### config.mk
export PLATFORM = ihp-sg13g2
export DESIGN_NAME = btn_debounce
export DESIGN_NICKNAME = d
export VERILOG_FILES = /design/src/rtl/btn_debounce.sv
export SDC_FILE = /design/constraint.sdc
export NUM_CORES = 1
export LEC_CHECK = 0
export BUFFER_PORTS_ARGS = -buffer_cell sg13g2_buf_2
export CAP_MARGIN = 20
export CORE_ASPECT_RATIO = 0.7
export CORE_MARGIN = 24
export CORE_UTILIZATION = 40
export CTS_BUF_LIST = sg13g2_buf_2
export DETAILED_ROUTE_END_ITERATION = 16
export PLACE_DENSITY_LB_ADDON = 0.05
export RECOVER_POWER = 25
export SYNTH_ARGS = -nofsm -noshare
export SYNTH_HDL_FRONTEND = slang
export SYNTH_SLANG_ARGS = --single-unit
### constraint.sdc
create_clock -name clk -period 1.3 [get_ports clk]
set_input_delay 0.39 -clock clk [delete_from_list [all_inputs] [get_ports clk]]
set_output_delay 0.39 -clock clk [all_outputs]
set_load 0.02 [all_outputs]
### src/rtl/btn_debounce.sv
// Push-button synchroniser and four-state debouncer with press/release/long strobes
// and a 2-bit press-cycled speed selector. Optional long-press via `BTN_LONGPRESS_EN.
module btn_debounce #(
    parameter int DEBOUNCE_CYCLES = 250000,
    parameter int LONG_CYCLES     = 25000000,
    parameter bit BTN_ACTIVE_LOW  = 1'b1
) (
    input  logic       clk,
    input  logic       rst,
    input  logic       btn_raw,
    output logic       btn_level,
    output logic       press_pulse,
    output logic       release_pulse,
    output logic       long_pulse,
    output logic [1:0] speed
);

    localparam int CNT_W = $clog2(DEBOUNCE_CYCLES + 1);
    localparam logic [CNT_W-1:0] CNT_LAST = CNT_W'(DEBOUNCE_CYCLES - 1);

    typedef enum logic [1:0] {
        IDLE         = 2'd0,
        PRESS_WAIT   = 2'd1,
        DOWN         = 2'd2,
        RELEASE_WAIT = 2'd3
    } state_t;

    state_t           state, state_nx;
    logic             s1, s2;
    logic [CNT_W-1:0] cnt, cnt_nx;
    logic             level_nx, press_nx, release_nx;
    logic [1:0]       speed_nx;

`ifdef BTN_LONGPRESS_EN
    localparam int HOLD_W = $clog2(LONG_CYCLES + 1);
    localparam logic [HOLD_W-1:0] HOLD_LAST = HOLD_W'(LONG_CYCLES - 1);

    logic [HOLD_W-1:0] hold, hold_nx;
    logic              fired, fired_nx;
    logic              long_nx;
`endif

    // Polarity is normalised before the first flop so s1/s2 always mean pressed = 1.
    always_ff @(posedge clk) begin
        if (rst) begin
            s1 <= 1'b0;
            s2 <= 1'b0;
        end else begin
            s1 <= btn_raw ^ BTN_ACTIVE_LOW;
            s2 <= s1;
        end
    end

    always_comb begin
        state_nx   = state;
        cnt_nx     = cnt;
        level_nx   = btn_level;
        press_nx   = 1'b0;
        release_nx = 1'b0;
        speed_nx   = speed;
`ifdef BTN_LONGPRESS_EN
        hold_nx    = hold;
        fired_nx   = fired;
        long_nx    = 1'b0;
`endif
        case (state)
            IDLE: begin
                if (s2) begin
                    state_nx = PRESS_WAIT;
                    cnt_nx   = '0;
                end
            end
            PRESS_WAIT: begin
                if (!s2) begin
                    state_nx = IDLE;
                    cnt_nx   = '0;
                end else if (cnt == CNT_LAST) begin
                    state_nx = DOWN;
                    cnt_nx   = '0;
                    level_nx = 1'b1;
                    press_nx = 1'b1;
                    speed_nx = speed + 2'd1;
`ifdef BTN_LONGPRESS_EN
                    hold_nx  = '0;
                    fired_nx = 1'b0;
`endif
                end else begin
                    cnt_nx = cnt + CNT_W'(1);
                end
            end
            DOWN: begin
                if (!s2) begin
                    state_nx = RELEASE_WAIT;
                    cnt_nx   = '0;
                end
`ifdef BTN_LONGPRESS_EN
                // hold freezes once the strobe has fired, so it never wraps.
                else if (!fired) begin
                    if (hold == HOLD_LAST) begin
                        long_nx  = 1'b1;
                        speed_nx = 2'd0;
                        fired_nx = 1'b1;
                    end else begin
                        hold_nx = hold + HOLD_W'(1);
                    end
                end
`endif
            end
            RELEASE_WAIT: begin
                // A bounce back to pressed resumes the same press; hold is kept.
                if (s2) begin
                    state_nx = DOWN;
                    cnt_nx   = '0;
                end else if (cnt == CNT_LAST) begin
                    state_nx   = IDLE;
                    cnt_nx     = '0;
                    level_nx   = 1'b0;
                    release_nx = 1'b1;
                end else begin
                    cnt_nx = cnt + CNT_W'(1);
                end
            end
            default: begin
                state_nx = IDLE;
                cnt_nx   = '0;
            end
        endcase
    end

    always_ff @(posedge clk) begin
        if (rst) begin
            state         <= IDLE;
            cnt           <= '0;
            btn_level     <= 1'b0;
            press_pulse   <= 1'b0;
            release_pulse <= 1'b0;
            speed         <= 2'd0;
        end else begin
            state         <= state_nx;
            cnt           <= cnt_nx;
            btn_level     <= level_nx;
            press_pulse   <= press_nx;
            release_pulse <= release_nx;
            speed         <= speed_nx;
        end
    end

`ifdef BTN_LONGPRESS_EN
    always_ff @(posedge clk) begin
        if (rst) begin
            hold       <= '0;
            fired      <= 1'b0;
            long_pulse <= 1'b0;
        end else begin
            hold       <= hold_nx;
            fired      <= fired_nx;
            long_pulse <= long_nx;
        end
    end
`else
    assign long_pulse = 1'b0;
`endif

endmodule

==> summary.md, run 1 <==
| Metric | Value |
|---|---|
| Initial DRC Count | 85 |
| DPL Wire Length | 3590 um |
| Reg-to-reg startpoint | cnt[3]$_SDFFE_PP0P_ |
| Area leader, netlist | dfrbpq_1 |
| Hold wc startpoint | s1$_SDFF_PP0_ |
| Crit path launch type | register |
| Clock power share | 17.1% |
| Fin. max-slew vios | 0 |
| Top cells by area, synth | dfrbpq_1 48%, a21oi_1 6.3%, o21ai_1 4.6%, nor2_1 4.5%, nand2_1 3.7% |
| # H-tree levels | 2 |
| Vias post-DR | 1,362 |
| Yosys warnings | 1 |
| Final #Nets | 244 |
| Post-DRT Antenna Nets | 0 |
| Tmin final | 1.21 ns |
| Largest net degree at the start of global routing | 9 |
| Status | finished clean |
| Clock root cell | buf_2 |
| Hold WS | 0.267 ns |
| Sink Count | 27 |
| I/O pin count | 9 |
| Worst R2R End | cnt[17]$_SDFFE_PP0P_ |
| CP max FO | 5 |
| Mean Syn Cell Area | 15.3 um^2 |
| Cells after Synth | 179 |
| P_sw | 0.206 mW |
| Num tapcells | 0 |
| Global-route wire length before repair | 7730 um |
| Hold worst-path end | s2$_SDFF_PP0_ |
| Post-synth top area share | 48.2% |
| Avg Vias per Cell | 5.68 |
| DRC Markers | 0 |
| Syn-to-layout area delta | 18.3% |
| PortBufs | 7 |
| Slew of the pin with the lowest slew margin | 0.231 ns |
| Row Count | 17 |
| Worst Skew | 0.00552 ns |
| Worst hold path type | reg2reg |
| Seq/Total Area, Yosys | 48.2% |
| Post-synth cell types | 30 |
| Unrepaired setup endpoints after global routing | true |
| P per Cell Area | 439 mW/mm^2 |
| Worst hold stages | 1 |
| Initial antenna violation count | 0 |
| Number of global-route vias before repair | 1,425 |
| Combinational share of power | 3.9% |
| R2R setup slack | 0.09 ns |
| Critical path class | reg2reg |
| Final Total Pwr | 1.43 mW |
| Die H | 117 um |
| Grt total ovfl | 0 |
| Flops & latches, synth | 27 |
| Sw Share | 14.5% |
| VDD IR max | 4080 uV |
| DRT Pass-1 Iters | 4 |
| MaxCap Viol Count | 0 |
| Max-slew headroom | 90.8% |
| CP endpoint kind | register |
| Final Instance Area | 0.00324 mm^2 |
| Final setup violation count | 0 |
| Total Routing Usage GR | 3.80% |
| Wire per inst | 19.5 um |
| Core ar. | 0.00635 mm^2 |
| WP data arrival | 1.30 ns |
| Leak | 201 nW |
| Endpoints failing hold | 0 |
| Largest buffer count on any clock path | 2 |
| Share of layout cells above drive strength 1 | 8.33% |
| Clock-pin slew on the worst setup and hold paths | 0.08 ns |
| WL final | 4690 um |
| Max Freq | 829 MHz |
| Reg power frac | 79.0% |
| Tcrit/Tclk final | 92.8% |
| Antenna diodes | 0 |
| TritonCTS clock tree | done |
| Fillers | 390 |
| Reg2Reg Depth | 6 |
| Gpl congestion | 0.477 |
| Max-fanout violation count | 0 |
| Initial core utilization | 43.2% |
| Die area | 0.0172 mm^2 |
| CTS buffer count | 5 |
| Clk Latency, worst-skew pair | 0.20 ns |
| Post-DP Area | 0.00312 mm^2 |
| WP data required | 1.39 ns |
| Internal | 1.22 mW |
| Mapped Area | 0.00274 mm^2 |
| Die Wd | 147 um |
==> per-layer routing <==
metal / share of wire, % / routed length [um] / up-vias / track usage, %
Metal1: - / - / 746 / -
Metal2: 49 / 2300 / 607 / 8.06
Metal3: 51 / 2370 / 9 / 7.18
Metal4: 0.49 / 23 / 0 / 0
Metal5: 0 / 0 / - / 0
==> Yosys cell counts, drive strengths merged <==
cell / number
tiehi: 1
o21ai: 14
nor2b: 4
nand4: 8
a21oi: 20
buf: 7
nand3: 10
and2: 3
a22oi: 5
inv: 11
and4: 1
xor2: 1
tielo: 1
and3: 1
nand3b: 4
or4: 1
nor4: 6
mux2: 2
nand2b: 6
nand2: 14
nor2: 17
nor3: 6
a221oi: 1
a21o: 4
or2: 3
dfrbpq: 27
xnor2: 1
==> layout by cell type (no fill, tap or decap), types with 2 or more instances in the layout <==
master	count
nor2b_1	4
dfrbpq_1	24
and2_1	3
nor3_2	2
dfrbpq_2	3
nand2_1	14
nand3b_1	4
nor2_1	17
tiehi	27
a21oi_1	19
nand2b_1	6
or2_1	3
nand3_1	10
nor3_1	4
nor4_2	5
buf_1	33
mux2_1	2
inv_1	12
a21o_1	4
a22oi_1	5
o21ai_1	14
nand4_1	8
buf_2	7
==> through the flow <==
| stage | util, % | TNS [ns] | setup slack [ns] | cells |
|---|---|---|---|---|
| 2_1_floorplan | - | 0 | 0.134 | 205 |
| 3_3_place_gp | 49.1 | 0 | 0.0797 | 228 |
| 3_5_place_dp | 49.1 | 0 | 0.0626 | 228 |
| 4_1_cts | 49.9 | 0 | 0.00690 | 234 |
| 5_1_grt | 51.1 | -0.00177 | -0.00177 | 240 |
| 6_report | 51.1 | 0 | 0.0934 | 240 |
==> power by group through the flow <==
stage | Clock (mW) | Combinational, mW | Sequential, mW
2_1_floorplan | 0 | 0.0344 | 1.15
3_3_place_gp | 0 | 0.0536 | 1.15
3_5_place_dp | 0 | 0.0542 | 1.15
6_report | 0.244 | 0.0560 | 1.13
5_1_grt | 0.285 | 0.0642 | 1.12
4_1_cts | 0.257 | 0.0544 | 1.12
==> kinds of logic after synthesis <==
kind of cell / share of synthesized area, %
DFF: 48.2
xor gates and xnor gates: 1.06
muxes: 1.32
buffers and inverters: 4.17
and+or+nand+nor: 28.9
AOI/OAI and AO/OA: 15.8
other: 0.529
==> repair_timing <==
action,in CTS,in global routing
setup buffers,0,6
endpoints found under the setup margin,0,14
hold buffers,0,0
gates resized for setup,0,8
==> layout make-up <==
| cell class | instances | area, um^2 | share of cell area [%] |
|---|---|---|---|
| repair buffers | 36 | 272 | 8.39 |
| clock inverters | 1 | 5.44 | 0.168 |
| tie cells | 28 | 203 | 6.26 |
| inverters | 11 | 59.9 | 1.85 |
| multi-input cells | 132 | 1330 | 41.0 |
| flip-flops and latches | 27 | 1330 | 40.9 |
| clock buffers | 5 | 45.4 | 1.40 |
==> state kept, by name, indices dropped and copies added (netlist names) <==
register	count
cnt	18
speed	2
state	2
btn_level	1
press_pulse	1
release_pulse	1
s1	1
s2	1
==> worst max-delay path, stage by stage (launching register included) <==
cell and delay [ns]:
dfrbpq_1 0.24, nand3_1 0.14, buf_1 0.11, nor4_2 0.23
nor2b_1 0.18, nand4_1 0.13, nand3_1 0.06
==> how the worst max path moves through the flow <==
stage / startpoint / end
after floorplan: cnt[2]$_SDFFE_PP0P_ / btn_level$_SDFFE_PP0P_
final: cnt[3]$_SDFFE_PP0P_ / cnt[17]$_SDFFE_PP0P_
after global placement: cnt[13]$_SDFFE_PP0P_ / speed[1]$_SDFFE_PP0P_
after global routing: cnt[16]$_SDFFE_PP0P_ / press_pulse$_SDFF_PP0_
after CTS: cnt[9]$_SDFFE_PP0P_ / btn_level$_SDFFE_PP0P_
after detailed placement: cnt[15]$_SDFFE_PP0P_ / btn_level$_SDFFE_PP0P_
(Power assumes the default switching activity.)
==> inputs of run 2 (changes only) <==
--- a/config.mk
+++ b/config.mk
@@ -5,12 +5,12 @@
 export SDC_FILE = /design/constraint.sdc
 export NUM_CORES = 1
 export LEC_CHECK = 0
+export ABC_CLOCK_PERIOD_IN_PS = 1300
 export BUFFER_PORTS_ARGS = -buffer_cell sg13g2_buf_2
 export CAP_MARGIN = 20
 export CORE_ASPECT_RATIO = 0.7
 export CORE_MARGIN = 24
 export CORE_UTILIZATION = 40
-export CTS_BUF_LIST = sg13g2_buf_2
 export DETAILED_ROUTE_END_ITERATION = 16
 export PLACE_DENSITY_LB_ADDON = 0.05
 export RECOVER_POWER = 25
==> summary.md, run 2 (synthesis results as in run 1) <==
| Metric | Value |
|---|---|
| Biggest register | cnt |
| Fillers | 388 (-0.51%) |
| Critical Path Slowest Stage Cell | dfrbpq_1 |
| Cell depth of the worst setup path | 6 (unchanged) |
| Die area | 0.0172 mm^2 (unchanged) |
| DRC Markers | 0 (unchanged) |
| Setup TNS | 0 ns (unchanged) |
| Initial antenna violation count | 0 (unchanged) |
| Hold WS | 0.261 ns (-0.00687 ns) |
| TritonCTS clock tree | done |
| P per Cell Area | 459 mW/mm^2 (+4.6%) |
| Tcrit/Tclk final | 93.2% (+0.42 points) |
| Critical path class | reg2reg |
| Clock root cell | buf_4 |
| WP data arrival | 1.29 ns (about the same) |
| Status | finished clean |
| Tmin final | 1.21 ns (+0.00548 ns) |
| Max reg flops | 18 (unchanged) |
| Inst Count DP | 228 (unchanged) |
| Worst setup endpoint | cnt[17]$_SDFFE_PP0P_ |
| Antenna diodes | 0 (unchanged) |
| # H-tree levels | 2 (unchanged) |
| Worst path top cell family by delay | simple AND/OR/NAND/NOR gates |
| Max Freq | 825 MHz (-0.45%) |
| Num tapcells | 0 (unchanged) |
| Share of layout cells above drive strength 1 | 7.08% (-1.2 points) |
| Hold-fix buffers, CTS | 0 (unchanged) |
| Avg Vias per Cell | 5.70 (+0.44%) |
| MaxCap Viol Count | 0 (unchanged) |
| Number of global-route vias before repair | 1,426 (+0.070%) |
| CTS buffer count | 5 (unchanged) |
| Critical Path Most Common Cell | nand3_1 |
| Post-DRT Antenna Nets | 0 (unchanged) |
| Row Count | 17 (unchanged) |
| Wire per inst | 19.4 um (-0.64%) |
| Fin worst setup slack | 0.0879 ns (-0.00548 ns) |
| Final Instance Area | 0.00327 mm^2 (+0.67%) |
| Reg2Reg Depth | 6 (unchanged) |
| Clk Latency, worst-skew pair | 0.19 ns (about the same) |
| Global-route wire length before repair | 7730 um (about the same) |
| Sink Count | 27 (unchanged) |
| Reg-to-reg startpoint | cnt[5]$_SDFFE_PP0P_ |
| Core ar. | 0.00635 mm^2 (unchanged) |
| DRT Pass-1 Iters | 4 (unchanged) |
| Setup WS pre-CTS | 0.0626 ns (unchanged) |
| Crit. Startpoint | cnt[5]$_SDFFE_PP0P_ |
| Endpoints failing hold | 0 (unchanged) |
| Slew of the pin with the lowest slew margin | 0.231 ns (-0.000237 ns) |
| Leak | 200 nW (-0.32%) |
| Die Wd | 147 um (unchanged) |
| CP endpoint kind | register |
| I/O pin count | 9 (unchanged) |
| Fin. max-slew vios | 0 (unchanged) |
| Most common cell after layout, fill and taps aside | buf_1 |
| WL final | 4660 um (-0.64%) |
| Post-route core utilization | 51.4% (+0.34 points) |
| R2R setup slack | 0.09 ns (about the same) |
| Largest buffer count on any clock path | 2 (unchanged) |
| Total Routing Usage GR | 3.80% (unchanged) |
| Final #Nets | 244 (unchanged) |
| Initial core utilization | 43.2% (unchanged) |
| DPL Wire Length | 3590 um (unchanged) |
| Biggest registers after layout | cnt (18), speed (2), state (2) |
| Final Non-Filler Cells | 240 (unchanged) |
| Largest stage delay, worst path | 0.24 ns (about the same) |
| Max-slew headroom | 90.8% (about the same) |
| VDD IR max | 4110 uV (+0.85%) |
| Crit-path cells | nand3_1 -> buf_1 -> nor4_2 -> nor2b_1 -> nand4_1 -> nand3_1 |
| Grt total ovfl | 0 (unchanged) |
| Worst Skew | 0.00362 ns (-0.00189 ns) |
| Vias post-DR | 1,368 (+0.44%) |
| Gpl congestion | 0.477 (unchanged) |
| WP data required | 1.38 ns (about the same) |
| Worst R2R End | cnt[17]$_SDFFE_PP0P_ |
| Syn-to-layout area delta | 19.0% |
| Clock-pin slew on the worst setup and hold paths | 0.05 ns (-0.03 ns) |
| CP bufs+invs | 1 (unchanged) |
| Max-fanout violation count | 0 (unchanged) |
| Largest net degree at the start of global routing | 9 (unchanged) |
| Die H | 117 um (unchanged) |
| Crit path launch type | register |
| Final Total Pwr | 1.50 mW (+5.3%) |
| Post-DP Area | 0.00312 mm^2 (unchanged) |
| PortBufs | 7 (unchanged) |
| Worst hold path type | reg2reg |
| CP max FO | 5 (unchanged) |
| Final setup violation count | 0 (unchanged) |
| Initial DRC Count | 74 (-13%) |
| Commonest non-fill, non-tap cells in the layout | 33 x buf_1, 27 x dfrbpq_1, 27 x tiehi, 19 x a21oi_1, 17 x nor2_1 |
-- run 2: worst min-delay path by stage --
stage / start / to / slack, ns / cells after the start
floorplan: s1$_SDFF_PP0_ / s2$_SDFF_PP0_ / 0.25 / 1
global placement: s1$_SDFF_PP0_ / s2$_SDFF_PP0_ / 0.25 / 1
detailed placement: s1$_SDFF_PP0_ / s2$_SDFF_PP0_ / 0.25 / 1
CTS: s1$_SDFF_PP0_ / s2$_SDFF_PP0_ / 0.26 / 1
global route: s1$_SDFF_PP0_ / s2$_SDFF_PP0_ / 0.27 / 1
finish: s1$_SDFF_PP0_ / s2$_SDFF_PP0_ / 0.26 / 1
-- run 2: power breakdown --
| group | switching, mW | internal [mW] |
|---|---|---|
| combinational | 0.0386 | 0.0172 |
| sequential | 0.00338 | 1.13 |
| clock | 0.166 | 0.145 |
| total | 0.208 | 1.29 |
-- run 2: worst reg2reg max path, delay by kind of cell (launching register included) --
kind,cells,stage delay [ns]
flip-flops,1,0.24
buffers and inverters,1,0.11
AND/OR/NAND/NOR,5,0.75
-- run 2: what timing repair did --
action	CTS	global route
resized for setup	0	5
endpoints found under the setup margin	0	11
setup buffers	0	6
-- run 2: layout make-up --
cell class / instances / area, um^2 / area share (%)
multi-input combinational: 132 / 1330 / 40.7
sequential: 27 / 1320 / 40.5
timing repair buffer: 36 / 272 / 8.33
tie: 28 / 203 / 6.22
clock buffer: 5 / 72.6 / 2.22
inverter: 11 / 59.9 / 1.83
clock inverter: 1 / 5.44 / 0.167
-- run 2: metal layers --
| metal | routed length, um | share of wire [%] | global-route usage, % |
|---|---|---|---|
| Metal5 | 0 | 0 | 0 |
| Metal4 | 76 | 1.6 | 0 |
| Metal2 | 2220 | 48 | 7.98 |
| Metal3 | 2370 | 51 | 7.24 |
